**config.mk**
```make
export PLATFORM = ihp-sg13g2
export DESIGN_NAME = twiddle_cordic_gen
export DESIGN_NICKNAME = d
export VERILOG_FILES = /design/src/rtl/twiddle_cordic_gen.sv
export SDC_FILE = /design/constraint.sdc
export NUM_CORES = 1
export LEC_CHECK = 0
export ABC_AREA = 1
export BUFFER_PORTS_ARGS = -buffer_cell sg13g2_buf_2
export CORE_ASPECT_RATIO = 0.8
export CORE_MARGIN = 22
export CORE_UTILIZATION = 40
export DETAILED_ROUTE_END_ITERATION = 10
export SLEW_MARGIN = 20
export SYNTH_ARGS = -nofsm -noshare
export SYNTH_HDL_FRONTEND = slang
export SYNTH_SLANG_ARGS = --single-unit
```
**constraint.sdc**
```tcl
create_clock -name clk -period 5.6 [get_ports clk]
set_clock_uncertainty 0.05 [all_clocks]
set_input_delay 0.84 -clock clk [delete_from_list [all_inputs] [get_ports clk]]
set_output_delay 0.84 -clock clk [all_outputs]
set_load 0.02 [all_outputs]
```
**src/rtl/twiddle_cordic_gen.sv**
```systemverilog
// ---------------------------------------------------------------------------
// twiddle_cordic_gen
//
// Iterative CORDIC generator for the QFT controlled-phase rotation factors
// cos(2*pi/2^k) and sin(2*pi/2^k), delivered as signed Q1.10 (1.0 = 1024)
// to the cos_2p_by / sin_2p_by inputs of the complex multiplier stage.
//
// Optional feature macro: INVERSE_QFT_EN
//   When defined, adds the 'inv' input. inv=1 captured with k negates the
//   sine, giving the inverse-QFT angle -2*pi/2^k.
//
// Ports:
//   clk        in   system clock, rising edge
//   rst        in   synchronous, active-high reset
//   start      in   request pulse, only sampled while idle
//   k          in   rotation index 0..15 (angle = 2*pi/2^k)
//   inv        in   (INVERSE_QFT_EN only) negate the sine
//   busy       out  high in every non-idle state
//   done       out  one-cycle pulse; outputs are valid in the same cycle
//   cos_2p_by  out  signed Q1.10 cosine, held until the next done
//   sin_2p_by  out  signed Q1.10 sine, held until the next done
// ---------------------------------------------------------------------------
module twiddle_cordic_gen #(
  parameter int ITER  = 14,  // micro-rotations, 10..16
  parameter int GUARD = 4,   // extra fractional guard bits in x/y
  parameter int ANG_W = 16   // binary angle width, full turn = 2^ANG_W
) (
  input  logic               clk,
  input  logic               rst,
  input  logic               start,
  input  logic [3:0]         k,
`ifdef INVERSE_QFT_EN
  input  logic               inv,
`endif
  output logic               busy,
  output logic               done,
  output logic signed [11:0] cos_2p_by,
  output logic signed [11:0] sin_2p_by
);

  localparam int  XW = 12 + GUARD + 1;  // internal x/y width
  localparam int  OW = XW - GUARD;      // width after dropping guard bits
  localparam real PI = 3.14159265358979323846;

  localparam logic [2:0] S_IDLE = 3'd0;
  localparam logic [2:0] S_TRIV = 3'd1;
  localparam logic [2:0] S_LOAD = 3'd2;
  localparam logic [2:0] S_ROT  = 3'd3;
  localparam logic [2:0] S_FIN  = 3'd4;

  // Gain-compensated 1.0: starting at 1/K removes the CORDIC gain.
  localparam logic signed [XW-1:0] X_INIT =
    XW'($rtoi(0.6072529 * (2.0 ** (10 + GUARD)) + 0.5));
  localparam logic signed [XW-1:0] HALF   = XW'(1) << (GUARD - 1);
  localparam logic signed [OW-1:0] SAT_HI = OW'(2047);
  localparam logic signed [OW-1:0] SAT_LO = OW'(-2048);
  localparam logic signed [11:0]   ONE    = 12'sd1024;

  // atan(2^-i) in binary-angle units, rounded to nearest.
  function automatic logic signed [ANG_W:0] atan_entry(input int i);
    real a;
    a = $atan(1.0 / (2.0 ** i)) * (2.0 ** ANG_W) / (2.0 * PI);
    return (ANG_W + 1)'($rtoi(a + 0.5));
  endfunction

  // NOTE: the arctangent table is an elaboration-time constant ROM, so it
  // carries no reset and costs no flops.
  localparam logic signed [ANG_W:0] ATAN_TAB [16] = '{
    atan_entry(0),  atan_entry(1),  atan_entry(2),  atan_entry(3),
    atan_entry(4),  atan_entry(5),  atan_entry(6),  atan_entry(7),
    atan_entry(8),  atan_entry(9),  atan_entry(10), atan_entry(11),
    atan_entry(12), atan_entry(13), atan_entry(14), atan_entry(15)
  };

  // Round half-up by GUARD bits, optionally negate, then clamp to 12 bits.
  function automatic logic signed [11:0] round_sat(input logic signed [XW-1:0] v,
                                                   input logic neg);
    logic signed [OW-1:0] q;
    q = OW'((v + HALF) >>> GUARD);
    if (neg) q = -q;
    if (q > SAT_HI) return 12'sh7FF;
    if (q < SAT_LO) return 12'sh800;
    return q[11:0];
  endfunction

  logic [2:0]              state;
  logic [3:0]              k_q;
  logic                    neg_q;
  logic [3:0]              i_q;
  logic signed [XW-1:0]    x_q, y_q;
  logic signed [ANG_W:0]   z_q;

  logic signed [XW-1:0]    x_sh, y_sh, x_nxt, y_nxt;
  logic signed [ANG_W:0]   z_nxt;

  // One micro-rotation; direction follows the sign of the residual angle.
  // NOTE: every branch assigns every output of this block, so no latch
  // can be inferred.
  always_comb begin
    x_sh = x_q >>> i_q;
    y_sh = y_q >>> i_q;
    if (!z_q[ANG_W]) begin
      x_nxt = x_q - y_sh;
      y_nxt = y_q + x_sh;
      z_nxt = z_q - ATAN_TAB[i_q];
    end else begin
      x_nxt = x_q + y_sh;
      y_nxt = y_q - x_sh;
      z_nxt = z_q + ATAN_TAB[i_q];
    end
  end

  // NOTE: all state uses non-blocking assignments so every register
  // samples the pre-edge values, independent of statement order.
  always_ff @(posedge clk) begin
    if (rst) begin
      state     <= S_IDLE;
      k_q       <= '0;
      neg_q     <= 1'b0;
      i_q       <= '0;
      x_q       <= '0;
      y_q       <= '0;
      z_q       <= '0;
      cos_2p_by <= '0;
      sin_2p_by <= '0;
    end else begin
      case (state)
        S_IDLE: begin
          if (start) begin
            k_q <= k;
`ifdef INVERSE_QFT_EN
            neg_q <= inv;
`else
            neg_q <= 1'b0;
`endif
            state <= (k <= 4'd2) ? S_TRIV : S_LOAD;
          end
        end
        // Angles of 2*pi, pi and pi/2 lie outside CORDIC convergence;
        // their results are exact constants.
        S_TRIV: begin
          case (k_q)
            4'd0:    begin cos_2p_by <= ONE;  sin_2p_by <= '0; end
            4'd1:    begin cos_2p_by <= -ONE; sin_2p_by <= '0; end
            default: begin
              cos_2p_by <= '0;
              sin_2p_by <= neg_q ? -ONE : ONE;
            end
          endcase
          state <= S_FIN;
        end
        S_LOAD: begin
          x_q   <= X_INIT;
          y_q   <= '0;
          z_q   <= (ANG_W + 1)'(1) << (ANG_W - int'(k_q));
          i_q   <= '0;
          state <= S_ROT;
        end
        S_ROT: begin
          x_q <= x_nxt;
          y_q <= y_nxt;
          z_q <= z_nxt;
          i_q <= i_q + 4'd1;
          // Round the final rotation on its way into FIN so the outputs
          // are already valid in the cycle done is high.
          if (i_q == 4'(ITER - 1)) begin
            cos_2p_by <= round_sat(x_nxt, 1'b0);
            sin_2p_by <= round_sat(y_nxt, neg_q);
            i_q       <= '0;
            state     <= S_FIN;
          end
        end
        S_FIN:   state <= S_IDLE;
        default: state <= S_IDLE;
      endcase
    end
  end

  assign busy = (state != S_IDLE);
  assign done = (state == S_FIN);

endmodule
```
* Word level (Yosys, flattened, before mapping) *
Memory sizes are Yosys's and may differ from the RTL's.
Cells that the tools add are included.

storage, ports and cells
  flip-flop bits (word level) = 86
  ROM bits = 272
  bits of input ports = 7
  output and inout bits = 26
  logic and storage cells = 95
  memories = 1

cells by class
  $add $sub $neg = 10
  magnitude comparators = 6
  equal/unequal tests = 8
  shift-type cells = 3
  multiplexer cells = 49
  bitwise gates (word level) = 1
  reductions and logical operators = 9

memories
  name              depth  width  rd ports  clocked after memory_dff  write ports  line  text
  (name not given)  16     17     1         0                         0            109   z_nxt = z_q + ATAN_TAB[i_q];

operator list
  operator                                                                 number
  12-bit two-way mux                                                       10
  17-bit case mux with 2 select lines                                      3
  17-bit two-way mux                                                       5
  12-bit case mux with 2 select lines                                      3
  17-bit adder                                                             3
  17-bit subtractor                                                        3
  13-bit two-way mux                                                       3
  17-bit by 5-bit adder with 17-bit output (second input constant)         2
  17-bit by 4-bit >>> shifter with 17-bit output                           2
  1-bit by 32-bit left shift with 17-bit output (first input constant)     1
  13-bit by 12-bit > comparator with 1-bit output (second input constant)  2
  13-bit by 12-bit < comparator with 1-bit output (second input constant)  2
  1-bit two-way mux                                                        18
  3-bit case mux with 4 select lines                                       1
  11-bit two-way mux                                                       1
  4-bit case mux with 2 select lines                                       1
  3-bit by 2-bit == test with 1-bit output (second input constant)         2
  3-bit two-way mux                                                        2
  2-bit AND reduction                                                      3
  5-bit by 4-bit subtractor with 6-bit output (first input constant)       1
  5-bit greater-or-equal comparator (second input constant)                1
  4-bit NOT with 5-bit output                                              1
  4-bit by 1-bit adder with 4-bit output (second input constant)           1
  4-bit by 1-bit == test with 1-bit output (second input constant)         1
  other kinds (12)                                                         14

* Logic depth before layout (Yosys ltp) *
Gate-level depths: netlist of the first run.

  depth in word-level cells = 20
  mapped depth = 40
  mapped depth without buffers = 37

* Worst setup path before layout of the first run *
OpenSTA, ideal clock, no wires.

  kind = flip-flop to flip-flop
  start = reg i_q[0]
  end = reg sin_2p_by[0]
  library setup time = 0.131 ns
  data arrival time = 2.749 ns
  required time = 5.419 ns
  slack = 2.670 ns
  cell stages (with the launch flop) = 38
  buffers on the path = 4
  period minus slack after synthesis = 2.930 ns
  cell sequence = dfrbpq_1 -> buf_16 -> inv_16 -> buf_16 -> buf_8 -> nand2_1 -> nand3_1 -> nand3_1 -> nand3_1 -> nand2_2 -> inv_1 -> nand2_1 -> nand3_1 -> a21oi_1 -> nand2_1 -> and2_1 -> nor2_1 -> a21oi_2 -> [2 not listed] -> nor2_2 -> nand2_2 -> nor2_2 -> nand2_2 -> nor2_2 -> nand2_2 -> nor2_2 -> nor2b_2 -> nand2_2 -> nor2_1 -> nand2_2 -> nand2_2 -> nand2_2 -> buf_8 -> nand2_2 -> nand2_2 -> nand2_2 -> a21oi_2

between the ends
  word-level cells in the longest chain between the ends = 17
  elaborated cells between the ends (all ways) = 27
  those cells by class = 3 x add/sub; 2 x order compare; 2 x eq/ne; 1 x shift; 18 x mux; 1 x reduce/logical

ends and longest elaborated chain
  item                                               line      text
  start: declaration                                 89        logic [3:0] i_q;
  start signal: assignment                           163       i_q <= i_q + 4'd1;
  17-bit by 4-bit >>> shifter with 17-bit output     100       x_sh = x_q >>> i_q;
  17-bit adder or 17-bit subtractor (tied branches)  104, 108
  17-bit two-way mux                                 102       if (!z_q[ANG_W]) begin
  17-bit by 5-bit adder with 17-bit output           79        q = OW'((v + HALF) >>> GUARD);
  13-bit two-way mux                                 166       if (i_q == 4'(ITER - 1)) begin
  13-bit two-way mux                                 127       case (state)
  13-bit two-way mux                                 116       if (rst) begin
  13-bit by 12-bit < comparator with 1-bit output    82        if (q < SAT_LO) return 12'sh800;
  1-bit two-way mux (2 in a row)                     82
  1-bit two-way mux                                  166
  1-bit two-way mux                                  127
  1-bit two-way mux                                  116
  12-bit two-way mux                                 83        return q[11:0];
  12-bit two-way mux                                 82
  12-bit two-way mux                                 166
  12-bit case mux with 2 select lines                127
  end signal: assignment                             147       sin_2p_by <= neg_q ? -ONE : ONE;
  end signal: assignment                             168       sin_2p_by <= round_sat(y_nxt, neg_q);
  end: declaration                                   38        output logic signed [11:0] sin_2p_by

Several ways; a longest one is shown, not always the timed one. The select of a mux whose other input is x is not followed.
A chain may end at the register's enable or synchronous reset.

* Worst setup path in the final report of the first run *
  start = reg i_q[0]
  end = reg cos_2p_by[4]

between the ends
  word-level cells in the longest chain between the ends = 14
  elaborated cells between the ends (all ways) = 24
  those cells by class = 3 x add/sub; 2 x order compare; 2 x eq/ne; 1 x shift; 15 x mux; 1 x reduce/logical

ends and longest elaborated chain
  item                                               line      text
  17-bit by 4-bit >>> shifter with 17-bit output     101       y_sh = y_q >>> i_q;
  17-bit subtractor or 17-bit adder (tied branches)  103, 107
  17-bit two-way mux                                 102
  17-bit by 5-bit adder with 17-bit output           79
  13-bit by 12-bit < comparator with 1-bit output    82
  1-bit two-way mux (2 in a row)                     82
  1-bit two-way mux                                  166
  1-bit two-way mux                                  127
  1-bit two-way mux                                  116
  12-bit two-way mux                                 83
  12-bit two-way mux                                 82
  12-bit two-way mux                                 166
  12-bit case mux with 2 select lines                127
  end signal: assignment                             167       cos_2p_by <= round_sat(x_nxt, 1'b0);
  end: declaration                                   37        output logic signed [11:0] cos_2p_by,

Several ways; a longest one is shown, not always the timed one. The select of a mux whose other input is x is not followed.

==> results.toml, run 1 <==
[yosys]
ys_seq_area_share_pct = 25.6
synth_top_cell_by_area = "dfrbpq_1"
synth-main-ff-cell = "dfrbpq_1"
synth_seq_cells = 86
yosysTopAreaCellShare_pct = 25.6
synth_warnings = 1
netlist_area_um2 = 16500
yosys-top-cells-area = "dfrbpq_1 (26%), nand2_1 (17%), nand3_1 (7.4%)"
yosysMostFrequentCell = "nand2_1"
synthTopCellsByCount = "nand2_1 (384), nand3_1 (134), a21oi_1 (131)"
postSynthAreaPerCell_um2 = 11.5
ys_types = 35
synthCells = 1429

[finish]
design_area_um2 = 17800
antenna-diode-count = 0
syn2layout_area_growth_pct = 8.38
finalNetCount = 1582
n_fill_cell = 2565
seq_area_um2 = 4210
drive_gt1_share_pct = 12.5
multi_input_area_um2 = 10700

[place]
io_buffers = 32
gp_congestion = 0.518
post_dp_cell_area_um2 = 17000
hpwl_mm = 28.6

[drt]
post-route-drc-count = 0
wl_metal4_mm = 1.06
firstDrtPassIters = 4
routed.top_layer = "Metal5"
wl_per_cell_um = 22.1
drt-vias-per-instance = 5.78
finalWirelength_mm = 35.0
wl_metal3_mm = 17.3
dr_total_vias = 9156
ant_nets = 0
metal2_length_mm = 16.6
drt_iter0_drc = 439

[timing]
tightest_slew_ns = 0.461
finalSetupViolCount = 0
fin_crit_ns = 4.28
setup-tns-final_ns = 0
rsz0062_at_grt = "no"
finalCritPeriodShare_pct = 76.4
slew_headroom_pct = 81.6
finalMaxSlewViolations = 0
hold_viol = 0
drv_fanout = 1
max_freq_mhz = 234

[critical_path]
r2r_start = "i_q[0]"
path_max_fanout = 8
required_ns = 5.72
crit_type = "reg2reg"
critPathMostFrequentCell = "nand2_1"
cp-start-kind = "flop"
end_kind = "flop"
cp_slowest_stage_delay_ns = 0.37
arrival_ns = 4.40
startpoint = "i_q[0]"
crit_slowest_cell = "dfrbpq_1"

[global_route]
antenna_found_initial = 0
grt_pass1_vias = 9304
grt_pass1_wl_mm = 55.3
grt_max_degree = 17
grt.overflow.total = 0
track_usage_pct = 7.61

[floorplan]
coreArea_um2 = 40300
fp-row-count = 47
ios = 33
taps = 0
fp.dieArea_um2 = 61100
fp.dieH_um = 225
die_width_um = 271
initial_core_util_pct = 40.9

[clock_network]
cts_hold_buf = 0
clockBufferDepth = 2
cts_setup_buffers = 0
numCtsBuffers = 17
cts_sinks = 86
cts_tree = "built"
cts-root-buf = "buf_8"
clock_latency_ns = 0.30
cts_resized = 0
cts_max_level = 4
clk_pin_slew_ns = 0.03

[pwr]
leakage_nw = 1470
powerDensity_nw_per_um2 = 163
vdd_drop_max_mv = 8.58

[worst_hold_path]
hold_path.class = "reg2reg"
hp-start = "sin_2p_by[10]"

[flow_run]
drv_cap = 0

[status]
violations = "max-fanout violations"
status = "complete, but fails checks"
## where the power goes
part           internal (mW)  switching, mW
Clock                  0.433          0.228
Sequential             0.909         0.0366
Combinational          0.475          0.819
Total                   1.82           1.08
## state kept, by name, summed over array words and instances (netlist names)
name / count
cos_2p_by: 12
i_q: 4
k_q: 4
sin_2p_by: 12
state: 3
x_q: 17
y_q: 17
z_q: 17
## kinds of logic (layout without fill, tap and decap cells)
logic type                Yosys count  after routing  synth area share [%]
xor gates and xnor gates           89             89                  7.85
DFF                                86             86                  25.6
AOI/OAI and AO/OA                 233            233                  14.0
and+or+nand+nor                   841            841                  43.0
other                               1             86                0.0441
buffers and inverters             179            248                  9.49
## per-stage QoR
stage / util (%) / std cells / total power, mW / setup slack (ns) / hold slack, ns
2_1_floorplan: - / 1514 / 2.00 / 2.67 / 0.220
3_3_place_gp: 42.3 / 1556 / 2.22 / 1.54 / 0.237
3_5_place_dp: 42.3 / 1556 / 2.23 / 1.45 / 0.249
4_1_cts: 44.3 / 1583 / 2.91 / 1.36 / 0.256
5_1_grt: 44.3 / 1583 / 3.10 / 0.861 / 0.272
6_report: 44.3 / 1583 / 2.90 / 1.32 / 0.253
## worst max-delay path, delay by kind of cell (launching register included)
kind	cells	cell delay (ns)
flip-flops	1	0.37
buffers and inverters	5	0.95
AO/OA/AOI/OAI	4	0.39
AND/OR/NAND/NOR	18	1.78
XOR/XNOR	3	0.59
## worst paths after layout
kind / to / slack, ns / depth (start not counted)
setup / recovery: cos_2p_by[4] / 1.32 / 30
hold / removal: sin_2p_by[10] / 0.25 / 2
setup reg to reg: cos_2p_by[4] / 1.32 / 30
hold reg to reg: sin_2p_by[10] / 0.25 / 2
## final cells by class
class | instances | area share, %
flip-flops and latches | 86 | 23.6
clock buffers | 17 | 4.20
repair buffers | 108 | 4.73
inverters | 113 | 3.79
multi-input cells | 1163 | 59.9
clock inverters | 10 | 0.305
tie cells | 86 | 3.50
## layout by cell type, fill, tap and decap left out, types with 7 or more instances in the layout
cell type and count:
nor2_2 27, dfrbpq_1 86, a21oi_2 14, nor2_1 92, a21o_1 8, and2_1 14
nand2_2 87, o21ai_1 57, nand3_1 134, nor3_1 11, a21oi_1 131, a221oi_1 14
a22oi_1 9, tiehi 86, nand3b_1 7, nand2_1 384, xnor2_1 60, buf_2 33
buf_16 16, inv_1 118, nor2b_1 19, nand2b_1 42, nor2b_2 11, buf_1 75
xor2_1 29
## per-layer routing
layer / GRT usage, % / up-vias
Metal1: - / 4871
Metal2: 16.6 / 4059
Metal3: 14.0 / 218
Metal4: 0.0566 / 8
Metal5: 0 / -
Power figures use the tool's default switching activity.
==> run 2: changes to the inputs <==
==> constraint.sdc (replaced) <==
create_clock -name clk -period 3.68 [get_ports clk]
set_clock_uncertainty 0.05 [all_clocks]
set_input_delay 0.552 -clock clk [delete_from_list [all_inputs] [get_ports clk]]
set_output_delay 0.552 -clock clk [all_outputs]
set_load 0.02 [all_outputs]
==> run 2 against run 1 <==
The run still ends with max-fanout violations unresolved. Via count up 3.5%. Register-to-register slack got worse by 1.2 ns. Global-route usage grew 0.081 points. Flip-flop and latch count did not move. Non-clock buffer count grew 68. Critical path type unchanged. Largest cell class unchanged. Highest routed layer unchanged.
==> results.toml, run 2 (same netlist as run 1, synthesis figures left out) <==
[drt]
wl_per_cell_um = 22.2
finalWirelength_mm = 36.7
wl_metal3_mm = 17.8
metal2_length_mm = 17.6
wl_metal4_mm = 1.27
ant_nets = 0
drt_iter0_drc = 442
routed.top_layer = "Metal5"
firstDrtPassIters = 5
dr_total_vias = 9477
post-route-drc-count = 0
drt-vias-per-instance = 5.74

[place]
gp_congestion = 0.510
hpwl_mm = 29.1
io_buffers = 32

[critical_path]
end_kind = "flop"
cp-start-kind = "flop"
cp_slowest_stage_delay_ns = 0.25
critPathMostFrequentCell = "buf_1"
crit_type = "reg2reg"
path_max_fanout = 7
crit_slowest_cell = "dfrbpq_2"
arrival_ns = 3.66
required_ns = 3.80

[finish]
mostFrequentLayoutCells = "nand2_1 (343), nand3_1 (134), nand2_2 (128), a21oi_1 (123), buf_1 (121)"
seq_area_um2 = 4220
antenna-diode-count = 0
n_fill_cell = 2584
reg_top3 = "x_q x17, y_q x17, z_q x17"
final_common_cell = "nand2_1"
post-route-util_pct = 46.7
drive_gt1_share_pct = 17.2
multi_input_area_um2 = 10900
syn2layout_area_growth_pct = 14.2
finalNetCount = 1650

[timing]
finalSetupViolCount = 0
tightest_slew_ns = 0.452
finalMaxSlewViolations = 0
fin_crit_ns = 3.54
slew_headroom_pct = 82.0
rsz0062_at_grt = "yes"
hold_viol = 0
max_freq_mhz = 282
drv_fanout = 1
finalCritPeriodShare_pct = 96.2

[global_route]
grt_pass1_vias = 9183
antenna_found_initial = 0
track_usage_pct = 7.69
grt_pass1_wl_mm = 55.8
grt_max_degree = 17
grt.overflow.total = 0

[floorplan]
initial_core_util_pct = 40.9
fp-row-count = 47
die_width_um = 271
ios = 33
taps = 0
fp.dieH_um = 225
coreArea_um2 = 40300
fp.dieArea_um2 = 61100

[clock_network]
clk_pin_slew_ns = 0.03
cts_max_level = 4
cts-root-buf = "buf_8"
clockBufferDepth = 2
numCtsBuffers = 17
cts_hold_buf = 0
clock_latency_ns = 0.30
cts_tree = "built"
cts_sinks = 86

[pwr]
vdd_drop_max_mv = 4.78
leakage_nw = 1410
total_power_mw = 4.68
powerDensity_nw_per_um2 = 249

[status]
violations = "max-fanout violations"
status = "complete, but fails checks"

[flow_run]
drv_cap = 0

[worst_hold_path]
hold_path.class = "reg2reg"
## run 2: changes by cell type in the layout (fill, tap and decap cells not counted), sizes merged
cell  delta
buf     +68
## run 2: layout make-up
type,instances,area share (%)
sequential,86,22.4
timing repair buffer,176,8.35
inverter,113,3.62
clock inverter,10,0.289
tie,86,3.32
multi-input combinational,1163,58.0
clock buffer,17,3.98
## run 2: worst paths after layout
check	start	endpoint	slack [ns]	depth (start not counted)
max	i_q[0]	x_q[13]	0.14	39
min	z_q[0]	z_q[0]	0.24	2
max reg2reg	i_q[0]	x_q[13]	0.14	39
min reg2reg	z_q[0]	z_q[0]	0.24	2
## run 2: power by group
group / internal (mW) / switching [mW]
clock network: 0.659 / 0.342
registers: 1.38 / 0.0583
logic: 0.889 / 1.35
total: 2.93 / 1.75
## run 2: per-layer routing
metal   vias to the layer above  GRT usage (%)
Metal1                     5012              -
Metal2                     4252           16.7
Metal3                      211           14.2
Metal4                        2         0.0354
Metal5                        -              0
## run 2: repair_timing
item / in CTS / in global routing
setup buffers: 5 / 52
pin swaps: 5 / 44
endpoints found under the setup margin: 22 / 27
resized for setup: 5 / 85
## run 2: through the flow
stage	area [um^2]	setup TNS, ns	cells	hold WS [ns]	setup WS [ns]
finish	18800	0	1651	0.245	0.139
global route	18800	-2.81	1651	0.271	-0.168
CTS	18000	0	1599	0.248	0.00570
detailed placement	17200	-3.48	1567	0.239	-0.289
global placement	17200	0	1566	0.239	0.0234
floorplan	17100	0	1514	0.220	0.750
## run 2: worst max-delay path: cells and delay by family, from the launching register on
| family | cells | cell delay, ns |
|---|---|---|
| simple gates | 21 | 1.76 |
| buf+inv | 15 | 1.11 |
| compound gates | 3 | 0.23 |
| flops | 1 | 0.25 |
==> run 3: changes to the inputs <==
--- a/config.mk
+++ b/config.mk
@@ -10,6 +10,7 @@
 export CORE_ASPECT_RATIO = 0.8
 export CORE_MARGIN = 22
 export CORE_UTILIZATION = 40
+export CTS_BUF_LIST = sg13g2_buf_4 sg13g2_buf_8
 export DETAILED_ROUTE_END_ITERATION = 10
 export SLEW_MARGIN = 20
 export SYNTH_ARGS = -nofsm -noshare
==> run 3 against run 2 <==
The flow still finishes with violations (max-fanout violations). Worst setup slack worse by 0.039 ns. Highest routed layer unchanged. Sequential share of layout area increased by 0.42 points. Maximum frequency is 1.1% lower. Count of clock-buffer cells in the layout unchanged. Largest power group unchanged. Power is 7.7% lower. Sequential power barely moved.
==> results.toml, run 3 (same netlist as run 1, synthesis figures left out) <==
[status]
status = "complete, but fails checks"
violations = "max-fanout violations"

[timing]
max_freq_mhz = 279
finalSetupViolCount = 0
finalCritPeriodShare_pct = 97.3
tightest_slew_ns = 0.529
finalMaxSlewViolations = 0
hold_viol = 0
drv_fanout = 1
fin_crit_ns = 3.58
slew_headroom_pct = 78.9
rsz0062_at_grt = "yes"

[finish]
finalNetCount = 1650
drive_gt1_share_pct = 17.4
final_common_cell = "nand2_1"
reg_top3 = "x_q x17, y_q x17, z_q x17"
instances_no_fill = 1651
antenna-diode-count = 0
syn2layout_area_growth_pct = 12.1
mostFrequentLayoutCells = "nand2_1 (340), nand3_1 (134), nand2_2 (131), buf_1 (123), a21oi_1 (121)"

[worst_hold_path]
worstHoldPathCells = 2
hold_path.class = "reg2reg"
hp-start = "z_q[0]"

[clock_network]
clockBufferDepth = 2
cts_max_level = 4
numCtsBuffers = 17
cts-root-buf = "buf_8"
clock_latency_ns = 0.24
cts_hold_buf = 0
clk_pin_slew_ns = 0.04
cts_sinks = 86
cts_tree = "built"

[floorplan]
fp-row-count = 47
fp.dieH_um = 225
die_width_um = 271
fp.dieArea_um2 = 61100
initial_core_util_pct = 40.9
taps = 0
coreArea_um2 = 40300
ios = 33

[critical_path]
r2r_start = "i_q[0]"
path_max_fanout = 8
cp_slowest_stage_delay_ns = 0.27
crit_slowest_cell = "dfrbpq_2"
required_ns = 3.74
end_kind = "flop"
rr_worst_depth = 36
startpoint = "i_q[0]"
crit_type = "reg2reg"
cp-start-kind = "flop"
critPathMostFrequentCell = "buf_1"
arrival_ns = 3.64

[pwr]
powerDensity_nw_per_um2 = 234
leakage_nw = 1420
vdd_drop_max_mv = 3.50
total_power_mw = 4.32

[global_route]
grt_pass1_wl_mm = 55.7
grt.overflow.total = 0
grt_max_degree = 17
track_usage_pct = 7.68
grt_pass1_vias = 9170
antenna_found_initial = 0

[drt]
drt-vias-per-instance = 5.71
wl_metal4_mm = 1.10
finalWirelength_mm = 36.5
firstDrtPassIters = 5
drt_iter0_drc = 413
metal2_length_mm = 17.7
post-route-drc-count = 0
ant_nets = 0
wl_metal3_mm = 17.7
wl_per_cell_um = 22.1
dr_total_vias = 9429

[place]
hpwl_mm = 29.1
gp_congestion = 0.510
io_buffers = 32
placed_cells = 1567

[flow_run]
drv_cap = 0
run 3: layer usage:
metal	GRT usage (%)	share of wire (%)
Metal3	14.2	49
Metal2	16.6	48
Metal4	0.0424	3.0
Metal5	0	0.066
run 3: layout make-up:
class / count / area, um^2
Sequential cell: 86 / 4220
Tie cell: 86 / 624
Timing Repair Buffer: 176 / 1550
Clock inverter: 10 / 54.4
Multi-Input combinational cell: 1163 / 10900
Fill cell: 2605 / 21800
Clock buffer: 17 / 401
Inverter: 113 / 680
run 3: through the flow:
step | area (um^2) | setup slack (ns) | utilization (%) | setup TNS, ns | hold WS, ns
after floorplan | 17100 | 0.750 | - | 0 | 0.220
after global placement | 17200 | 0.0234 | 42.7 | 0 | 0.239
after detailed placement | 17200 | -0.289 | 42.7 | -3.48 | 0.239
after CTS | 17700 | -0.00948 | 43.9 | -0.00948 | 0.250
after global routing | 18500 | -0.188 | 45.9 | -2.50 | 0.272
final | 18500 | 0.100 | 45.9 | 0 | 0.246
run 3: power breakdown:
part | internal (mW) | switching, mW
sequential | 1.38 | 0.0578
clock | 0.345 | 0.294
combinational | 0.891 | 1.35
total | 2.62 | 1.70
run 3: final timing paths:
kind                                end  slack [ns]
worst max-delay path            x_q[13]        0.10
worst min register to register   z_q[0]        0.25
worst min-delay path             z_q[0]        0.25
worst max register to register  x_q[13]        0.10
run 3: worst max-delay path: cells and delay by family (launching register included):
family | cells | cell delay [ns]
AOI/OAI and AO/OA | 2 | 0.15
xor gates and xnor gates | 1 | 0.15
buffers and inverters | 15 | 1.12
DFF | 1 | 0.27
and+or+nand+nor | 18 | 1.70
run 3: what timing repair did:
item / CTS / global route
setup buffers: 5 / 52
pin swaps: 4 / 41
setup endpoints to repair: 22 / 27
endpoints found under the hold margin: 0 / 0
resized for setup: 5 / 89
